--- config.mk ---
export PLATFORM = asap7
export DESIGN_NAME = uart_cpld_responder_flat
export DESIGN_NICKNAME = d
export VERILOG_FILES = /design/src/rtl/uart_pkg.sv /design/src/rtl/uart_cpld_responder_if.sv /design/src/rtl/uart_rx_deserializer.sv /design/src/rtl/uart_cpld_responder.sv /design/src/flat_wrapper.sv
export SDC_FILE = /design/constraint.sdc
export NUM_CORES = 1
export LEC_CHECK = 0
export BUFFER_PORTS_ARGS = -buffer_cell BUFx3_ASAP7_75t_R
export CAP_MARGIN = 20
export CORE_MARGIN = 1
export CORE_UTILIZATION = 60
export CORNER = TC
export CTS_CLUSTER_SIZE = 16
export DETAILED_ROUTE_END_ITERATION = 6
export PLACE_DENSITY_LB_ADDON = 0.05
export SLEW_MARGIN = 15
export SYNTH_ARGS = -nofsm -noshare
export SYNTH_HDL_FRONTEND = slang
export SYNTH_SLANG_ARGS = --single-unit
--- constraint.sdc ---
# times in ps, capacitances in fF
create_clock -name clk -period 370 [get_ports clk]
set_input_delay 74 -clock clk [delete_from_list [all_inputs] [get_ports clk]]
set_output_delay 74 -clock clk [all_outputs]
set_load 1 [all_outputs]
--- src/rtl/uart_pkg.sv ---
// Shared types and helpers for the UART responder that stands in for the external UART chip.
package uart_pkg;

    typedef enum logic [1:0] {TxIdle, TxStart, TxData, TxStop} tx_state_e;
    typedef enum logic [1:0] {RxIdle, RxStart, RxData, RxStop} rx_state_e;

    localparam int unsigned StatusDataReady = 0;
    localparam int unsigned StatusTbre      = 1;
    localparam int unsigned StatusTsre      = 2;
    localparam int unsigned StatusWidth     = 3;

    function automatic int unsigned baud_div(input int unsigned clk_hz, input int unsigned baud);
        return clk_hz / baud;
    endfunction

endpackage

--- src/rtl/uart_cpld_responder_if.sv ---
// Memory-unit side of the UART: strobes, shared low data byte and status flags.
interface uart_cpld_responder_if;

    logic       uart_rdn;
    logic       uart_wrn;
    logic [7:0] bus_data_in;
    logic [7:0] bus_data_out;
    logic       bus_data_oe;
    logic       uart_dataready;
    logic       uart_tbre;
    logic       uart_tsre;

    modport master (
        output uart_rdn, uart_wrn, bus_data_in,
        input  bus_data_out, bus_data_oe, uart_dataready, uart_tbre, uart_tsre
    );

    modport slave (
        input  uart_rdn, uart_wrn, bus_data_in,
        output bus_data_out, bus_data_oe, uart_dataready, uart_tbre, uart_tsre
    );

endinterface

--- src/rtl/uart_rx_deserializer.sv ---
// 8N1 receiver: synchronises rxd, finds the start bit, samples bit centres and owns the rx holding
// register with its dataready/overrun flags.
module uart_rx_deserializer
    import uart_pkg::*;
#(
    parameter int unsigned BAUD_DIV    = 10,
    parameter int unsigned SYNC_STAGES = 2
) (
    input  logic       clk,
    input  logic       rst_n,
    input  logic       rxd,
    input  logic       read_clr,
    output logic [7:0] rx_hold,
    output logic       dataready,
    output logic       rx_overrun,
    output logic       rx_frame_err
);

    localparam int unsigned     CntW    = $clog2(BAUD_DIV);
    localparam logic [CntW-1:0] LastCnt = CntW'(BAUD_DIV - 1);
    localparam logic [CntW-1:0] HalfCnt = CntW'(BAUD_DIV / 2 - 1);

    logic [SYNC_STAGES-1:0] sync_q;
    logic                   rxd_s, rxd_prev_q;
    rx_state_e              state_q, state_d;
    logic [CntW-1:0]        cnt_q, cnt_d;
    logic [2:0]             bit_q, bit_d;
    logic [7:0]             shift_q, shift_d, hold_q, hold_d;
    logic                   dr_q, dr_d, ov_q, ov_d, ferr_q, ferr_d;
    logic                   stop_ok, stop_bad;

    assign rxd_s = sync_q[SYNC_STAGES-1];

    always_ff @(posedge clk or negedge rst_n) begin
        if (!rst_n) begin
            sync_q     <= '1;
            rxd_prev_q <= 1'b1;
            state_q    <= RxIdle;
            cnt_q      <= '0;
            bit_q      <= '0;
            shift_q    <= '0;
            hold_q     <= '0;
            dr_q       <= 1'b0;
            ov_q       <= 1'b0;
            ferr_q     <= 1'b0;
        end else begin
            sync_q     <= {sync_q[SYNC_STAGES-2:0], rxd};
            rxd_prev_q <= rxd_s;
            state_q    <= state_d;
            cnt_q      <= cnt_d;
            bit_q      <= bit_d;
            shift_q    <= shift_d;
            hold_q     <= hold_d;
            dr_q       <= dr_d;
            ov_q       <= ov_d;
            ferr_q     <= ferr_d;
        end
    end

    always_comb begin
        state_d  = state_q;
        cnt_d    = cnt_q + 1'b1;
        bit_d    = bit_q;
        shift_d  = shift_q;
        stop_ok  = 1'b0;
        stop_bad = 1'b0;
        unique case (state_q)
            RxIdle: begin
                cnt_d = '0;
                if (rxd_prev_q && !rxd_s) state_d = RxStart;
            end
            RxStart: if (cnt_q == HalfCnt) begin
                // Line back high at mid start bit means it was only a glitch.
                cnt_d   = '0;
                bit_d   = '0;
                state_d = rxd_s ? RxIdle : RxData;
            end
            RxData: if (cnt_q == LastCnt) begin
                cnt_d   = '0;
                shift_d = {rxd_s, shift_q[7:1]};
                bit_d   = bit_q + 1'b1;
                if (bit_q == 3'd7) state_d = RxStop;
            end
            RxStop: if (cnt_q == LastCnt) begin
                cnt_d    = '0;
                state_d  = RxIdle;
                stop_ok  = rxd_s;
                stop_bad = !rxd_s;
            end
            default: state_d = RxIdle;
        endcase
    end

    // A read ending in the same cycle as a good stop bit clears first, so the new byte is not an overrun.
    always_comb begin
        hold_d = hold_q;
        dr_d   = dr_q;
        ov_d   = ov_q;
        if (read_clr) begin
            dr_d = 1'b0;
            ov_d = 1'b0;
        end
        if (stop_ok) begin
            hold_d = shift_q;
            ov_d   = ov_d | dr_d;
            dr_d   = 1'b1;
        end
        ferr_d = stop_bad;
    end

    assign rx_hold      = hold_q;
    assign dataready    = dr_q;
    assign rx_overrun   = ov_q;
    assign rx_frame_err = ferr_q;

endmodule

--- src/rtl/uart_cpld_responder.sv ---
// UART responder on the memory unit's rdn/wrn strobes and shared low data byte; owns the strobe
// handling and the 8N1 transmitter, and instantiates the receiver.
module uart_cpld_responder
    import uart_pkg::*;
#(
    parameter int unsigned CLK_HZ      = 50_000_000,
    parameter int unsigned BAUD        = 9_600,
    parameter int unsigned SYNC_STAGES = 2
) (
    input  logic                  clk,
    input  logic                  rst_n,
    uart_cpld_responder_if.slave  bus,
    output logic                  txd,
    input  logic                  rxd,
    output logic                  rx_overrun,
    output logic                  rx_frame_err
);

    localparam int unsigned     BaudDiv = baud_div(CLK_HZ, BAUD);
    localparam int unsigned     CntW    = $clog2(BaudDiv);
    localparam logic [CntW-1:0] LastCnt = CntW'(BaudDiv - 1);

    logic [SYNC_STAGES-1:0]      rdn_sync_q, wrn_sync_q;
    logic [SYNC_STAGES-1:0][7:0] data_sync_q;
    logic                        rdn_s, wrn_s, rdn_prev_q, wrn_prev_q;
    logic                        rd_fall, rd_rise, wr_rise, wr_accept;
    logic                        oe_q, wr_ovl_q;
    logic [7:0]                  out_q, tx_hold_q, rx_hold;
    logic                        dataready;

    tx_state_e                   tx_state_q, tx_state_d;
    logic [CntW-1:0]             tx_cnt_q, tx_cnt_d;
    logic [2:0]                  tx_bit_q, tx_bit_d;
    logic [7:0]                  tx_shift_q, tx_shift_d;
    logic                        tbre_q, tbre_d, tsre_q, tsre_d, txd_q, txd_d;
    logic                        tx_load, tx_done;
    logic [StatusWidth-1:0]      status;

    assign rdn_s     = rdn_sync_q[SYNC_STAGES-1];
    assign wrn_s     = wrn_sync_q[SYNC_STAGES-1];
    assign rd_fall   = rdn_prev_q & ~rdn_s;
    assign rd_rise   = ~rdn_prev_q & rdn_s;
    assign wr_rise   = ~wrn_prev_q & wrn_s;
    assign wr_accept = wr_rise & ~wr_ovl_q & tbre_q;

    always_ff @(posedge clk or negedge rst_n) begin
        if (!rst_n) begin
            rdn_sync_q  <= '1;
            wrn_sync_q  <= '1;
            data_sync_q <= '0;
            rdn_prev_q  <= 1'b1;
            wrn_prev_q  <= 1'b1;
            oe_q        <= 1'b0;
            out_q       <= '0;
            wr_ovl_q    <= 1'b0;
            tx_hold_q   <= '0;
        end else begin
            rdn_sync_q  <= {rdn_sync_q[SYNC_STAGES-2:0], bus.uart_rdn};
            wrn_sync_q  <= {wrn_sync_q[SYNC_STAGES-2:0], bus.uart_wrn};
            data_sync_q <= {data_sync_q[SYNC_STAGES-2:0], bus.bus_data_in};
            rdn_prev_q  <= rdn_s;
            wrn_prev_q  <= wrn_s;
            if (rd_fall) begin
                oe_q  <= 1'b1;
                out_q <= rx_hold;
            end else if (rd_rise) begin
                oe_q <= 1'b0;
            end
            // Any overlap with a read poisons the write strobe until its rising edge.
            if (wr_rise) wr_ovl_q <= 1'b0;
            else if (!wrn_s && !rdn_s) wr_ovl_q <= 1'b1;
            if (wr_accept) tx_hold_q <= data_sync_q[SYNC_STAGES-1];
        end
    end

    always_ff @(posedge clk or negedge rst_n) begin
        if (!rst_n) begin
            tx_state_q <= TxIdle;
            tx_cnt_q   <= '0;
            tx_bit_q   <= '0;
            tx_shift_q <= '0;
            tbre_q     <= 1'b1;
            tsre_q     <= 1'b1;
            txd_q      <= 1'b1;
        end else begin
            tx_state_q <= tx_state_d;
            tx_cnt_q   <= tx_cnt_d;
            tx_bit_q   <= tx_bit_d;
            tx_shift_q <= tx_shift_d;
            tbre_q     <= tbre_d;
            tsre_q     <= tsre_d;
            txd_q      <= txd_d;
        end
    end

    always_comb begin
        tx_state_d = tx_state_q;
        tx_cnt_d   = tx_cnt_q + 1'b1;
        tx_bit_d   = tx_bit_q;
        tx_shift_d = tx_shift_q;
        tx_load    = 1'b0;
        tx_done    = 1'b0;
        unique case (tx_state_q)
            TxIdle: begin
                tx_cnt_d = '0;
                if (!tbre_q) begin
                    tx_state_d = TxStart;
                    tx_shift_d = tx_hold_q;
                    tx_load    = 1'b1;
                end
            end
            TxStart: if (tx_cnt_q == LastCnt) begin
                tx_cnt_d   = '0;
                tx_bit_d   = '0;
                tx_state_d = TxData;
            end
            TxData: if (tx_cnt_q == LastCnt) begin
                tx_cnt_d   = '0;
                tx_shift_d = {1'b0, tx_shift_q[7:1]};
                tx_bit_d   = tx_bit_q + 1'b1;
                if (tx_bit_q == 3'd7) tx_state_d = TxStop;
            end
            TxStop: if (tx_cnt_q == LastCnt) begin
                tx_cnt_d = '0;
                // A pending byte starts straight away with no idle gap.
                if (!tbre_q) begin
                    tx_state_d = TxStart;
                    tx_shift_d = tx_hold_q;
                    tx_load    = 1'b1;
                end else begin
                    tx_state_d = TxIdle;
                    tx_done    = 1'b1;
                end
            end
            default: tx_state_d = TxIdle;
        endcase
    end

    always_comb begin
        tbre_d = tbre_q;
        if (tx_load) tbre_d = 1'b1;
        else if (wr_accept) tbre_d = 1'b0;
        tsre_d = tsre_q;
        if (tx_load) tsre_d = 1'b0;
        else if (tx_done) tsre_d = 1'b1;
        unique case (tx_state_d)
            TxStart: txd_d = 1'b0;
            TxData:  txd_d = tx_shift_d[0];
            default: txd_d = 1'b1;
        endcase
    end

    uart_rx_deserializer #(
        .BAUD_DIV    (BaudDiv),
        .SYNC_STAGES (SYNC_STAGES)
    ) u_rx (
        .clk          (clk),
        .rst_n        (rst_n),
        .rxd          (rxd),
        .read_clr     (rd_rise),
        .rx_hold      (rx_hold),
        .dataready    (dataready),
        .rx_overrun   (rx_overrun),
        .rx_frame_err (rx_frame_err)
    );

    always_comb begin
        status                  = '0;
        status[StatusDataReady] = dataready;
        status[StatusTbre]      = tbre_q;
        status[StatusTsre]      = tsre_q;
    end

    assign bus.uart_dataready = status[StatusDataReady];
    assign bus.uart_tbre      = status[StatusTbre];
    assign bus.uart_tsre      = status[StatusTsre];
    assign bus.bus_data_oe    = oe_q;
    assign bus.bus_data_out   = out_q;
    assign txd                = txd_q;

endmodule

--- src/flat_wrapper.sv ---
// flat-port wrapper written by rule: the top's interface ports become plain ports
module uart_cpld_responder_flat import uart_pkg::*;
#(
    parameter int unsigned CLK_HZ      = 50_000_000,
    parameter int unsigned BAUD        = 9_600,
    parameter int unsigned SYNC_STAGES = 2
)
  (clk, rst_n, txd, rxd, rx_overrun, rx_frame_err, bus_uart_rdn, bus_uart_wrn, bus_bus_data_in, bus_bus_data_out, bus_bus_data_oe, bus_uart_dataready, bus_uart_tbre, bus_uart_tsre);
  uart_cpld_responder_if bus_i ();
  input  logic clk;
  input  logic rst_n;
  output logic txd;
  input  logic rxd;
  output logic rx_overrun;
  output logic rx_frame_err;
  input wire logic [$bits(bus_i.uart_rdn)-1:0] bus_uart_rdn;
  input wire logic [$bits(bus_i.uart_wrn)-1:0] bus_uart_wrn;
  input wire logic [$bits(bus_i.bus_data_in)-1:0] bus_bus_data_in;
  output wire logic [$bits(bus_i.bus_data_out)-1:0] bus_bus_data_out;
  output wire logic [$bits(bus_i.bus_data_oe)-1:0] bus_bus_data_oe;
  output wire logic [$bits(bus_i.uart_dataready)-1:0] bus_uart_dataready;
  output wire logic [$bits(bus_i.uart_tbre)-1:0] bus_uart_tbre;
  output wire logic [$bits(bus_i.uart_tsre)-1:0] bus_uart_tsre;
  assign bus_i.uart_rdn = bus_uart_rdn;
  assign bus_i.uart_wrn = bus_uart_wrn;
  assign bus_i.bus_data_in = bus_bus_data_in;
  assign bus_bus_data_out = bus_i.bus_data_out;
  assign bus_bus_data_oe = bus_i.bus_data_oe;
  assign bus_uart_dataready = bus_i.uart_dataready;
  assign bus_uart_tbre = bus_i.uart_tbre;
  assign bus_uart_tsre = bus_i.uart_tsre;
  uart_cpld_responder #(.CLK_HZ(CLK_HZ), .BAUD(BAUD), .SYNC_STAGES(SYNC_STAGES)) u_core (.clk(clk), .rst_n(rst_n), .bus(bus_i), .txd(txd), .rxd(rxd), .rx_overrun(rx_overrun), .rx_frame_err(rx_frame_err));
endmodule
Word level (Yosys, flattened, before mapping):

Index checks and enable logic that the tools add are counted.

* bits in registers: 109
* bits of input ports: 13
* output and inout port bits: 15
* logic and storage cells: 136

* add/sub/neg operators: 4
* equality and inequality tests: 21
* multiplexer cells: 52
* bitwise gates (word level): 10
* reduce and logical (&&, ||, !) cells: 21

Operators by type and width (number)
* 2-to-1 mux 13 bit: 3
* case mux 13 bit (3 select lines): 1
* adder 13 x 1 -> 13 bit, second input constant: 2
* equality test 13 bit, second input constant: 2
* case mux 13 bit (2 select lines): 1
* 2-to-1 mux 8 bit: 3
* case mux 8 bit (3 select lines): 1
* 2-to-1 mux 1 bit: 22
* 2-to-1 mux 2 bit: 11
* case mux 2 bit (4 select lines): 2
* equality test 13 x 12 -> 1 bit, second input constant: 1
* 2-to-1 mux 3 bit: 4
* case mux 3 bit (2 select lines): 2
* nonzero test 2 bit: 6
* equality test 2 bit, second input constant: 5
* inequality test 2 bit, second input constant: 5
* AND reduction 3 bit: 3
* adder 3 x 1 -> 3 bit, second input constant: 2
* equality test 2 x 1 -> 1 bit, second input constant: 3
* equality test 3 bit, second input constant: 2
* inequality test 2 x 1 -> 1 bit, second input constant: 3
* AND 1 bit: 5
* AND reduction 5 bit: 1
* logical NOT 2 bit: 2
* 9 further kinds: 16

Depth between registers and ports, before layout:

Gate-level depths: netlist of the first run.

* depth in word-level cells: 6
* gate-level depth with buffers: 7
* mapped depth without buffers: 5

By module:

From an unflattened synthesis of the first run, not the netlist that was laid out.

* cells, all modules: 441
* area, all modules: 70.655 µm²

Modules (own cells, without submodules)
* uart_cpld_responder: instances 1, cells each 267, area each 43.376 µm², seq. area each 26.157 µm²
* uart_rx_deserializer: instances 1, cells each 174, area each 27.279 µm², seq. area each 15.163 µm²

Least setup slack after synthesis of the first run:

No wires, ideal clock.

* kind: reg-to-reg
* start: register u_core.u_rx.cnt_q[0]
* end: register u_core.u_rx.cnt_q[10]
* library setup time: 18.8 ps
* data arrival time: 296.9 ps
* data required time: 351.2 ps
* setup slack: 54.4 ps
* stages on the path, launching flop included: 7
* path buffers: 1
* period minus slack after synthesis: 315.6 ps
* path through: DFFASRHQNx1 > OR4x1 > OR5x1 > BUFx3 > OR3x1 > XNOR2x2 > AND2x2

* longest elaborated chain between the ends: 3
* elaborated cells between the ends (all ways): 6
* those cells by class: add/sub (1); eq/ne (2); mux (3)

RTL lines
* start: declaration: line uart_rx_deserializer.sv:26 `logic [CntW-1:0] cnt_q, cnt_d;`
* start signal: assignment: line uart_rx_deserializer.sv:50 `cnt_q <= cnt_d;`
* adder 13 x 1 -> 13 bit (tied with other cells): line uart_rx_deserializer.sv:62 `cnt_d = cnt_q + 1'b1;`
* 2-to-1 mux 13 bit, on equally long branches: line uart_rx_deserializer.sv:72, uart_rx_deserializer.sv:78, uart_rx_deserializer.sv:84
* case mux 13 bit (3 select lines) (*): line uart_rx_deserializer.sv:67 `unique case (state_q)`
* net u_core.u_rx.cnt_d[10]: line uart_rx_deserializer.sv:26

The timed path passes the listed nets; every way through them passes the cells marked *.
A chain may end at the register's enable or synchronous reset.

Worst setup path after layout of the first run:

* start: register u_core.u_rx.cnt_q[0]
* end: register u_core.u_rx.cnt_q[11]

Same word-level chain as after synthesis.

==> results of run 1 <==
==> cells by family after synthesis <==
| group | count (synthesis) | synth area share |
|---|---|---|
| AOI/OAI and AO/OA | 87 | 0.1411 |
| and+or+nand+nor | 157 | 0.2052 |
| other | 1 | 0.0006198 |
| DFF | 109 | 0.5855 |
| xor gates and xnor gates | 5 | 0.01157 |
| buffers and inverters | 80 | 0.05599 |
==> worst max-delay path, delay by kind of cell (launching register included) <==
| family | cells | cell delay, ps |
|---|---|---|
| flops | 1 | 86 |
| simple gates | 3 | 137 |
| compound gates | 2 | 109 |
==> worst paths after layout <==
check	end	slack, ps	cells past startpoint
worst min-delay path	u_core.tx_state_q[1]	11	1
worst max-delay path	u_core.u_rx.cnt_q[11]	30	5
min in group clk	u_core.data_sync_q[6]	17	2
worst min register to register	u_core.wrn_sync_q[1]	41	1
worst max register to register	u_core.u_rx.cnt_q[11]	30	5
max in group asynchronous	u_core.u_rx.rxd_prev_q	254	2
==> layout by cell type (no fill, tap or decap), types with 3 or more instances in the layout <==
cell type	instances
AND4x1_ASAP7_75t_R	7
OR3x1_ASAP7_75t_R	14
AO222x2_ASAP7_75t_R	5
NAND2x1_ASAP7_75t_R	30
XOR2x2_ASAP7_75t_R	3
DFFASRHQNx1_ASAP7_75t_R	109
AOI21x1_ASAP7_75t_R	30
AO21x1_ASAP7_75t_R	12
AND2x2_ASAP7_75t_R	34
AND3x1_ASAP7_75t_R	30
OR2x2_ASAP7_75t_R	9
BUFx4_ASAP7_75t_R	9
OA21x2_ASAP7_75t_R	17
OR5x1_ASAP7_75t_R	7
BUFx2_ASAP7_75t_R	11
OA211x2_ASAP7_75t_R	6
BUFx3_ASAP7_75t_R	32
INVx1_ASAP7_75t_R	65
OAI21x1_ASAP7_75t_R	10
TIEHIx1_ASAP7_75t_R	109
OR4x1_ASAP7_75t_R	10
NOR2x1_ASAP7_75t_R	9
AO32x1_ASAP7_75t_R	3
AND5x1_ASAP7_75t_R	5
==> cell type report <==
cell class,count,area (sq um)
well taps,78,2.274
inverters,65,2.843
repair buffers,45,3.893
tie cells,109,4.768
fillers,588,31.55
multi-input cells,249,25.25
clock buffers,10,1.094
clock inverters,5,0.7290
flip-flops and latches,109,41.32
==> flip-flops by register name, indices dropped and copies added (netlist names), 3 cells and up <==
register                 cells
u_core.data_sync_q          16
u_core.tx_cnt_q             13
u_core.u_rx.cnt_q           13
u_core.bus.bus_data_out      8
u_core.tx_hold_q             8
u_core.tx_shift_q            8
u_core.u_rx.rx_hold          8
u_core.u_rx.shift_q          8
u_core.tx_bit_q              3
u_core.u_rx.bit_q            3
==> metal layers <==
metal,share of wire,up-vias,track usage
M6,0,0,0
M3,0.52,259,0.1653
M1,-,1659,-
M2,0.36,2401,0.1895
M5,0.022,0,0.02221
M4,0.099,20,0.03021
M7,0,-,0
==> power groups by stage <==
stage                     logic [W]  clock network, W  registers, W
after global routing      0.0000780          0.000192      0.000276
final                     0.0000734          0.000179      0.000275
after CTS                 0.0000732          0.000182      0.000276
after detailed placement  0.0000711                 0      0.000284
after global placement    0.0000697                 0      0.000283
after floorplan           0.0000518                 0      0.000280
==> per-stage QoR <==
step / std cells / setup WS [ps] / hold WS, ps / cell area [sq um]
6_report: 670 / 30.13 / 11.35 / 82.17
4_1_cts: 670 / 31.66 / 13.32 / 82.17
5_1_grt: 670 / 17.07 / 6.913 / 82.17
3_3_place_gp: 644 / 44.15 / 46.66 / 79.55
2_1_floorplan: 547 / 54.37 / 46.63 / 75.29
3_5_place_dp: 644 / 36.92 / 46.97 / 79.55
==> repair_timing <==
action | 4_1_cts | 5_1_grt
setup buffers | 0 | 0
endpoints found under the hold margin | 11 | 0
hold buffers | 11 | 0
==> reports/qor.log, run 1 <==
INFO  critical_path  timing.critical_path.from=u_core.u_rx.cnt_q[0]
INFO  detailed_routing wl_m2=369um
INFO  critical_path  critPathMaxStageDelay=86ps
INFO  place          place_hpwl=782.3um
INFO  layout         fraction_of_final_layout_cells_with_drive_strength_greater_than_1=0.2280
INFO  run_status     run_status=completed
INFO  synth          synth.top_cells.by_area=DFFASRHQNx1_ASAP7_75t_R 59%, AOI21x1_ASAP7_75t_R 5.0%, AND2x2_ASAP7_75t_R 4.2%
INFO  synth          synth-main-ff-cell=DFFASRHQNx1_ASAP7_75t_R
INFO  layout         antennaDiodeCount=0
INFO  synth          synth_largest_type_area_fraction=0.5855
INFO  timing         setup-tns-final=0ps
INFO  detailed_routing drt_iter0_markers=71
INFO  floorplanning  initial_utilization=0.6205
INFO  timing         fin_worst_skew=5.684ps
INFO  synth          avgSynthCellArea=0.1607squm
INFO  power          psw=0.0001703W
INFO  timing         finalCriticalPeriod=339.9ps
INFO  critical_path  critPathArrivalTime=403ps
INFO  timing         tightest_slew=123.4ps
INFO  power          power.clock.fraction=0.339
INFO  timing         rsz_0062_raised_after_global_routing=no
INFO  detailed_routing m3_wirelength=540um
INFO  synth          netlist-cell-type-count=28
INFO  layout         syn_to_final_growth=16.45%
INFO  cts            clock_tree_from_tritoncts=done
INFO  power          vdd_drop_max=3.658mV
INFO  power          static-leakage-power=54.58nW
INFO  critical_path  worstReg2RegStart=u_core.u_rx.cnt_q[0]
INFO  synth          synthesis.area=70.57squm
INFO  detailed_routing vias=4339
INFO  floorplanning  io-pin-count=28
INFO  worst_hold_path hold_path.class=input pin to asynchronous set/reset pin
INFO  critical_path  worstSetupPathType=flop to flop
INFO  timing         final_max_slew_viol_count=0
INFO  synth          postSynthCellCount=439
INFO  synth          synth.most_common_cell=DFFASRHQNx1_ASAP7_75t_R
INFO  timing         finalCritPeriodShare=0.9186
INFO  global_routing via_count_of_the_first_global_routing_pass=3980
INFO  cts            cts.path.max_buffers=2
INFO  detailed_routing avgRoutedWirePerCell=1.546um
INFO  cts            tritoncts.num_buffers=9
INFO  detailed_routing routed_via_density=6.476
INFO  detailed_routing firstDrtPassIters=4
INFO  synth          synth-seq-area-share=0.5855
INFO  detailed_routing drt.antenna.violating_nets=0
INFO  place          placement.io_buffers=27
INFO  floorplanning  fp.dieArea=165.0squm
INFO  global_routing grt_remaining_overflow=0
INFO  critical_path  endpoint_kind=flop
INFO  synth          asyncSetResetFlopFracSynth=1.000
INFO  cts            clk_root_buffer_cell=BUFx4_ASAP7_75t_R
INFO  floorplanning  rows=39
INFO  power          internal_power=0.0003568W
INFO  global_routing grt_pass1_wl=1790um
INFO  critical_path  cp-start-kind=flop
INFO  detailed_routing detail_route.drc_violations=0
INFO  floorplanning  placeableCoreArea=113.7squm
INFO  floorplanning  chipWidth=12.84um
INFO  run            maxCapViolations=0
INFO  critical_path  crit_path_top_delay_cell=DFFASRHQNx1_ASAP7_75t_R
INFO  critical_path  critPathRequiredTime=433ps
INFO  synth          synth_top_cells_by_count=109 x DFFASRHQNx1_ASAP7_75t_R, 65 x INVx1_ASAP7_75t_R, 34 x AND2x2_ASAP7_75t_R
INFO  detailed_routing wl_m4=103um
INFO  global_routing pin_count_of_the_biggest_net_entering_global_routing=35
INFO  power          switching_share=0.3231
INFO  global_routing track_usage=0.08236
INFO  cts            tritoncts_num_sinks=109
INFO  cts            cts_htree_levels=3
INFO  synth          yosys_warnings=1
INFO  power          p_total=0.0005271W
INFO  synth          synth.ff_latch_count=109
INFO  synth          yosys.area.top_type=DFFASRHQNx1_ASAP7_75t_R
INFO  power          power_frac_seq=0.522
INFO  timing         final-setup-viol-count=0
INFO  layout         utilization=0.7226
INFO  timing         final_count_of_hold_timing_violations=0
INFO  cts            clkTransAtPathRegs=30ps
INFO  timing         max_slew_margin=0.6145
INFO  cts            worst_skew_pair.late_latency=68ps
INFO  power          power.combinational.fraction=0.139
INFO  place          gp_routability_congestion=0.5199
INFO  detailed_routing wl=1036um
INFO  critical_path  worstPathCellList=OR4x1 > NOR2x1 > AND5x1 > OAI22x1 > OA211x2
INFO  critical_path  worst-path-max-fanout=14
INFO  cts            post_cts_resize_count=0
INFO  timing         max_freq=2942MHz
INFO  layout         layout.nets=601
INFO  power          power_per_cell_area=6415mW/mm^2
INFO  floorplanning  die_h=12.84um
(Power assumes the default switching activity.)
==> inputs of run 2 (changes only) <==
CORE_MARGIN = 1.2   (was 1)
==> reports/qor.log, run 2 (synthesized netlist as in run 1, its figures left out) <==
INFO  cts            tritoncts_num_sinks=109 [unchanged]
INFO  timing         final_max_slew_viol_count=0 [unchanged]
INFO  critical_path  path_delay_family=simple AND/OR/NAND/NOR gates [unchanged]
INFO  layout         fraction_of_final_layout_cells_with_drive_strength_greater_than_1=0.2319 [was 0.2280]
INFO  layout         layout.cell_area.non_filler=82.29squm [was 82.17 sq um]
INFO  floorplanning  die_h=13.24um [was 12.84 um]
INFO  layout         layout_top_registers=u_core.data_sync_q (16), u_core.tx_cnt_q (13), u_core.u_rx.cnt_q (13) [unchanged]
INFO  layout         syn_to_final_growth=16.61% [was 16.45%]
INFO  detailed_routing wl=1033um [was 1036 um]
INFO  critical_path  critPathArrivalTime=408ps [was 403 ps]
INFO  detailed_routing vias=4290 [was 4339]
INFO  worst_hold_path hold_path.class=input pin to flop [was input pin to asynchronous set/reset pin]
INFO  critical_path  endpoint_kind=flop [unchanged]
INFO  place          place_hpwl=768.1um [was 782.3 um]
INFO  layout         final_cell_mix=109 x DFFASRHQNx1_ASAP7_75t_R, 109 x TIEHIx1_ASAP7_75t_R, 65 x INVx1_ASAP7_75t_R [unchanged]
INFO  timing         final-setup-viol-count=0 [unchanged]
INFO  floorplanning  initial_utilization=0.6205 [unchanged]
INFO  detailed_routing drt_iter0_markers=87 [was 71]
INFO  timing         finalCriticalPeriod=344.7ps [was 339.9 ps]
INFO  floorplanning  rows=39 [unchanged]
INFO  place          placed_instance_area=79.61squm [was 79.55 sq um]
INFO  timing         setup-tns-final=0ps [unchanged]
INFO  global_routing grt_remaining_overflow=0 [unchanged]
INFO  critical_path  worstPathCellList=OR4x1 > NOR2x1 > AND5x1 > OAI22x1 > OA211x2 [unchanged]
INFO  timing         max_slew_margin=0.5318 [was 0.6145]
INFO  power          power_per_cell_area=6436mW/mm^2 [was 6415 mW/mm^2]
INFO  place          placement.io_buffers=27 [unchanged]
INFO  global_routing pin_count_of_the_biggest_net_entering_global_routing=46 [was 35]
INFO  run            maxCapViolations=0 [unchanged]
INFO  timing         rsz_0062_raised_after_global_routing=no [unchanged]
INFO  worst_hold_path hold-path-cell-count=2
INFO  cts            cts_htree_levels=3 [unchanged]
INFO  layout         largest_register=u_core.data_sync_q [unchanged]
INFO  critical_path  worst-path-stages=5 [unchanged]
INFO  floorplanning  io-pin-count=28 [unchanged]
INFO  layout         layout.nets=603 [was 601]
INFO  floorplanning  fp.dieArea=175.4squm [was 165.0 sq um]
INFO  timing         finalCritPeriodShare=0.9317 [was 0.9186]
INFO  run_status     run_status=completed [unchanged]
INFO  cts            tritoncts.num_buffers=9 [unchanged]
INFO  cts            cts.path.max_buffers=2 [unchanged]
INFO  cts            clkTransAtPathRegs=34ps [was 30 ps]
INFO  critical_path  critical_path_buf_inv_count=0 [unchanged]
INFO  power          static-leakage-power=54.62nW [was 54.58 nW]
INFO  power          vdd_drop_max=4.584mV [was 3.658 mV]
INFO  power          p_total=0.0005296W [was 0.0005271 W]
INFO  critical_path  r2r_cells=5 [unchanged]
INFO  floorplanning  chipWidth=13.24um [was 12.84 um]
INFO  cts            cts_setup_buffers=0 [unchanged]
INFO  global_routing via_count_of_the_first_global_routing_pass=4030 [was 3980]
INFO  critical_path  cp-start-kind=flop [unchanged]
INFO  timing         holdWs=15.57ps [was 11.35 ps]
INFO  critical_path  critPathRequiredTime=433ps [about the same]
INFO  place          gp_routability_congestion=0.5239 [was 0.5199]
INFO  critical_path  critPathMaxStageDelay=86ps [about the same]
INFO  cts            worst_skew_pair.late_latency=69ps [was 68 ps]
INFO  timing         tightest_slew=149.8ps [was 123.4 ps]
INFO  global_routing grt_pass1_wl=1820um [was 1790 um]
INFO  detailed_routing detail_route.drc_violations=0 [unchanged]
INFO  critical_path  worst-path-max-fanout=14 [unchanged]
INFO  critical_path  worstSetupPathType=flop to flop [unchanged]
INFO  cts            clk_root_buffer_cell=BUFx4_ASAP7_75t_R [unchanged]
INFO  global_routing track_usage=0.07688 [was 0.08236]
INFO  detailed_routing firstDrtPassIters=3 [was 4]
INFO  detailed_routing routed_via_density=6.374 [was 6.476]
INFO  floorplanning  placeableCoreArea=113.7squm [unchanged]
INFO  layout         largest_register_ffs=16 [unchanged]
INFO  timing         final_count_of_hold_timing_violations=0 [unchanged]
INFO  layout         antennaDiodeCount=0 [unchanged]
INFO  detailed_routing avgRoutedWirePerCell=1.535um [was 1.546 um]
INFO  timing         fin_worst_skew=5.417ps [was 5.684 ps]
INFO  critical_path  crit_path_top_delay_cell=DFFASRHQNx1_ASAP7_75t_R [unchanged]
INFO  timing         max_freq=2901MHz [was 2942 MHz]
INFO  detailed_routing drt.antenna.violating_nets=0 [unchanged]
INFO  cts            clock_tree_from_tritoncts=done [unchanged]
## run 2: cell types whose count changed in the layout (fill, tap and decap cells not counted)
cell / change
BUFx8_ASAP7_75t_R: -1
BUFx2_ASAP7_75t_R: +1
INVx6_ASAP7_75t_R: +2
CKINVDCx6p67_ASAP7_75t_R: +1
BUFx3_ASAP7_75t_R: +4
INVx5_ASAP7_75t_R: -1
BUFx6f_ASAP7_75t_R: -2
CKINVDCx5p33_ASAP7_75t_R: -1
## run 2: final cells by class
| type | instances | area [sq um] |
|---|---|---|
| Tap cell | 78 | 2.274 |
| Timing Repair Buffer | 47 | 3.951 |
| Clock buffer | 10 | 0.9914 |
| Inverter | 65 | 2.843 |
| Multi-Input combinational cell | 249 | 25.25 |
| Tie cell | 109 | 4.768 |
| Sequential cell | 109 | 41.32 |
| Clock inverter | 6 | 0.8894 |
| Fill cell | 591 | 31.43 |
## run 2: worst paths after layout
path                                          end  slack (ps)                  start
max                         u_core.u_rx.cnt_q[11]          25   u_core.u_rx.cnt_q[0]
min                         u_core.data_sync_q[5]          16     bus_bus_data_in[5]
max reg2reg                 u_core.u_rx.cnt_q[11]          25   u_core.u_rx.cnt_q[0]
min reg2reg                 u_core.data_sync_q[8]          42  u_core.data_sync_q[0]
max in group asynchronous  u_core.u_rx.shift_q[6]         253                  rst_n
min in group asynchronous     u_core.tx_cnt_q[11]          21                  rst_n
## run 2: worst register-to-register path, stage by stage (launching register included)
cell,delay (ps)
DFFASRHQNx1_ASAP7_75t_R,86
OR4x1_ASAP7_75t_R,65
NOR2x1_ASAP7_75t_R,17
AND5x1_ASAP7_75t_R,58
OAI22x1_ASAP7_75t_R,49
OA211x2_ASAP7_75t_R,65
## run 2: metal layers
layer	global-route usage	up-vias	part of all wire	routed length [um]
M5	0.02018	0	0.019	20
M3	0.1556	217	0.52	540
M7	0	-	0	0
M2	0.1761	2391	0.36	374
M4	0.02608	18	0.094	97
M6	0	0	0	0
M1	-	1664	-	-
## run 2: timing repair
action | in CTS | in global routing
hold endpoints to repair | 11 | 0
gates resized for setup | 0 | 0
hold buffers | 11 | 0
## run 2: through the flow
step	instances	setup WS [ps]	util
finish	673	25.26	0.7236
global route	673	14.61	0.7236
CTS	673	29.59	0.7236
detailed placement	646	35.67	0.7000
global placement	646	43.94	0.7000
floorplan	547	54.37	-
## run 2: where the power goes
part	internal (W)	switching [W]
Clock	0.0000584	0.000123
Sequential	0.000262	0.0000131
Combinational	0.0000329	0.0000400
==> inputs of run 3 (changes only) <==
clock period = 350 ps   (was 370 ps; I/O delays follow)
==> reports/qor.log, run 3 (synthesized netlist as in run 1, its figures left out) <==
INFO  place          dp.cells=648 [was 646]
INFO  power          switching_share=0.3313 [was 0.3333]
INFO  cts            clock_tree_from_tritoncts=done [unchanged]
INFO  timing         rsz_0062_raised_after_global_routing=no [unchanged]
INFO  power          static-leakage-power=55.87nW [was 54.62 nW]
INFO  timing         max_slew_margin=0.6116 [was 0.5318]
INFO  critical_path  path_delay_family=simple AND/OR/NAND/NOR gates [unchanged]
INFO  global_routing grt_pass1_wl=1891um [was 1820 um]
INFO  timing         max_freq=3020MHz [was 2901 MHz]
INFO  floorplanning  rows=39 [unchanged]
INFO  critical_path  critPathMaxStageDelay=78ps [was 86 ps]
INFO  place          placement.io_buffers=27 [unchanged]
INFO  critical_path  worstReg2RegStart=u_core.u_rx.cnt_q[2] [was u_core.u_rx.cnt_q[0]]
INFO  layout         finalNonFillerCells=675 [was 673]
INFO  cts            post_cts_resize_count=0 [unchanged]
INFO  run_status     run_status=completed [unchanged]
INFO  worst_hold_path hold_path.class=input pin to asynchronous set/reset pin [was input pin to flop]
INFO  detailed_routing detail_route.drc_violations=0 [unchanged]
INFO  cts            cts_htree_levels=3 [unchanged]
INFO  global_routing pin_count_of_the_biggest_net_entering_global_routing=32 [was 46]
INFO  detailed_routing drt_iter0_markers=100 [was 87]
INFO  floorplanning  die_h=13.24um [unchanged]
INFO  power          p_total=0.0005721W [was 0.0005296 W]
INFO  run            maxCapViolations=0 [unchanged]
INFO  cts            tritoncts_num_sinks=109 [unchanged]
INFO  floorplanning  chipWidth=13.24um [unchanged]
INFO  critical_path  worst-path-max-fanout=14 [unchanged]
INFO  layout         fraction_of_final_layout_cells_with_drive_strength_greater_than_1=0.2345 [was 0.2319]
INFO  critical_path  endpoint_kind=flop [unchanged]
INFO  floorplanning  fp.dieArea=175.4squm [unchanged]
INFO  cts            clk_root_buffer_cell=BUFx4_ASAP7_75t_R [unchanged]
INFO  power          power_frac_seq=0.507 [was 0.519]
INFO  layout         largest_register=u_core.data_sync_q [unchanged]
INFO  detailed_routing firstDrtPassIters=3 [unchanged]
INFO  critical_path  r2r-end=u_core.u_rx.cnt_q[4] [was u_core.u_rx.cnt_q[11]]
INFO  detailed_routing vias=4335 [was 4290]
INFO  floorplanning  initial_utilization=0.6205 [unchanged]
INFO  place          place_hpwl=776.6um [was 768.1 um]
INFO  cts            clkTransAtPathRegs=33ps [was 34 ps]
INFO  timing         fin_worst_skew=6.385ps [was 5.417 ps]
INFO  layout         antennaDiodeCount=0 [unchanged]
INFO  power          internal_power=0.0003825W [was 0.0003531 W]
INFO  critical_path  r2r_cells=5 [unchanged]
INFO  global_routing grt_remaining_overflow=0 [unchanged]
INFO  power          psw=0.0001895W [was 0.0001765 W]
INFO  power          power_per_cell_area=6866mW/mm^2 [was 6436 mW/mm^2]
INFO  timing         final-setup-viol-count=0 [unchanged]
INFO  power          vdd_drop_max=4.528mV [was 4.584 mV]
INFO  power          power.combinational.fraction=0.138 [about the same]
INFO  timing         final_count_of_hold_timing_violations=0 [unchanged]
INFO  critical_path  critPathRequiredTime=413ps [was 433 ps]
INFO  detailed_routing wl=1056um [was 1033 um]
INFO  critical_path  worstPathCellList=OR4x1 > NOR2x1 > AND5x1 > OAI22x1 > OA211x2 [unchanged]
INFO  critical_path  reg2reg_setup_slack=19ps [was 25 ps]
INFO  critical_path  cp-start-kind=flop [unchanged]
INFO  power          power.clock.fraction=0.355 [was 0.343]
INFO  cts            worst_skew_pair.late_latency=70ps [was 69 ps]
INFO  floorplanning  io-pin-count=28 [unchanged]
INFO  timing         finalCritPeriodShare=0.9462 [was 0.9317]
INFO  layout         largest_register_ffs=16 [unchanged]
INFO  layout         syn_to_final_growth=18.08% [was 16.61%]
INFO  critical_path  critical_path_buf_inv_count=0 [unchanged]
INFO  timing         tightest_slew=124.3ps [was 149.8 ps]
INFO  global_routing via_count_of_the_first_global_routing_pass=4053 [was 4030]
INFO  layout         utilization=0.7327 [was 0.7236]
INFO  timing         holdWs=3.124ps [was 15.57 ps]
INFO  global_routing track_usage=0.07956 [was 0.07688]
INFO  timing         finalCriticalPeriod=331.2ps [was 344.7 ps]
INFO  timing         setup-tns-final=0ps [unchanged]
INFO  floorplanning  placeableCoreArea=113.7squm [unchanged]
INFO  cts            tritoncts.num_buffers=9 [unchanged]
INFO  layout         layout_top_registers=u_core.data_sync_q (16), u_core.tx_cnt_q (13), u_core.u_rx.cnt_q (13) [unchanged]
INFO  critical_path  worstSetupPathType=flop to flop [unchanged]
INFO  layout         fill_cells=578 [was 591]
INFO  critical_path  crit_path_top_delay_cell=DFFASRHQNx1_ASAP7_75t_R [unchanged]
INFO  cts            cts.path.max_buffers=2 [unchanged]
INFO  layout         layout.nets=605 [was 603]
INFO  detailed_routing routed_via_density=6.422 [was 6.374]
INFO  detailed_routing avgRoutedWirePerCell=1.564um [was 1.535 um]
INFO  layout         final_cell_mix=109 x DFFASRHQNx1_ASAP7_75t_R, 109 x TIEHIx1_ASAP7_75t_R, 65 x INVx1_ASAP7_75t_R [unchanged]
INFO  place          gp_routability_congestion=0.5172 [was 0.5239]
INFO  detailed_routing drt.antenna.violating_nets=0 [unchanged]
INFO  timing         final_max_slew_viol_count=0 [unchanged]
INFO  critical_path  critPathArrivalTime=395ps [was 408 ps]
-- run 3: cell count changes in the layout (fill, tap and decap cells not counted) --
cell,change
BUFx8_ASAP7_75t_R,+1
BUFx6f_ASAP7_75t_R,+3
BUFx2_ASAP7_75t_R,-1
INVx6_ASAP7_75t_R,-1
CKINVDCx8_ASAP7_75t_R,+2
CKINVDCx6p67_ASAP7_75t_R,-1
INVx8_ASAP7_75t_R,-1
INVx4_ASAP7_75t_R,-1
CKINVDCx5p33_ASAP7_75t_R,+2
BUFx3_ASAP7_75t_R,-1
-- run 3: cell type report --
cell class / count / area (sq um) / share of cell area
timing repair buffer: 49 / 4.301 / 0.05162
tie: 109 / 4.768 / 0.05722
multi-input combinational: 249 / 25.25 / 0.3031
clock inverter: 6 / 1.473 / 0.01767
tap: 78 / 2.274 / 0.02730
inverter: 65 / 2.843 / 0.03412
sequential: 109 / 41.32 / 0.4959
clock buffer: 10 / 1.094 / 0.01312
-- run 3: what timing repair did --
action / 4_1_cts / 5_1_grt
hold endpoints to repair: 11 / 0
hold buffers: 11 / 0
setup buffers: 0 / 0
-- run 3: how the worst max path moves through the flow --
stage | cells past startpoint | endpoint | start | slack (ps)
2_1_floorplan | 6 | u_core.u_rx.cnt_q[10] | u_core.u_rx.cnt_q[0] | 34
3_3_place_gp | 5 | u_core.tx_cnt_q[11] | u_core.tx_cnt_q[0] | 30
3_5_place_dp | 5 | u_core.tx_cnt_q[11] | u_core.tx_cnt_q[0] | 24
4_1_cts | 5 | u_core.tx_cnt_q[12] | u_core.tx_cnt_q[0] | 20
5_1_grt | 5 | u_core.u_rx.cnt_q[4] | u_core.u_rx.cnt_q[2] | 8
6_report | 5 | u_core.u_rx.cnt_q[4] | u_core.u_rx.cnt_q[2] | 19
-- run 3: metal layers --
metal | global-route usage | up-vias | wire length, um
M7 | 0 | - | 0
M6 | 0 | 0 | 0
M5 | 0.01582 | 0 | 14
M4 | 0.02786 | 18 | 89
M3 | 0.1647 | 213 | 557
M2 | 0.1819 | 2436 | 394
M1 | - | 1668 | -
-- run 3: worst reg2reg max path: stages (launching register included) --
cell and delay [ps]:
DFFASRHQNx1_ASAP7_75t_R 78, OR4x1_ASAP7_75t_R 63, NOR2x1_ASAP7_75t_R 16, AND5x1_ASAP7_75t_R 59, OAI22x1_ASAP7_75t_R 51, OA211x2_ASAP7_75t_R 59
-- run 3: power groups by stage --
stage	Combinational (W)	Clock, W	Sequential [W]
global placement	0.0000757	0	0.000299
detailed placement	0.0000769	0	0.000299
floorplan	0.0000547	0	0.000296
finish	0.0000791	0.000203	0.000290
CTS	0.0000793	0.000207	0.000290
global route	0.0000851	0.000217	0.000291
-- run 3: per-stage QoR --
stage,worst slack [ps],cell area (sq um)
floorplan,34.37,75.29
global placement,29.68,79.96
detailed placement,24.03,79.96
CTS,19.78,83.32
global route,8.073,83.32
finish,18.83,83.32
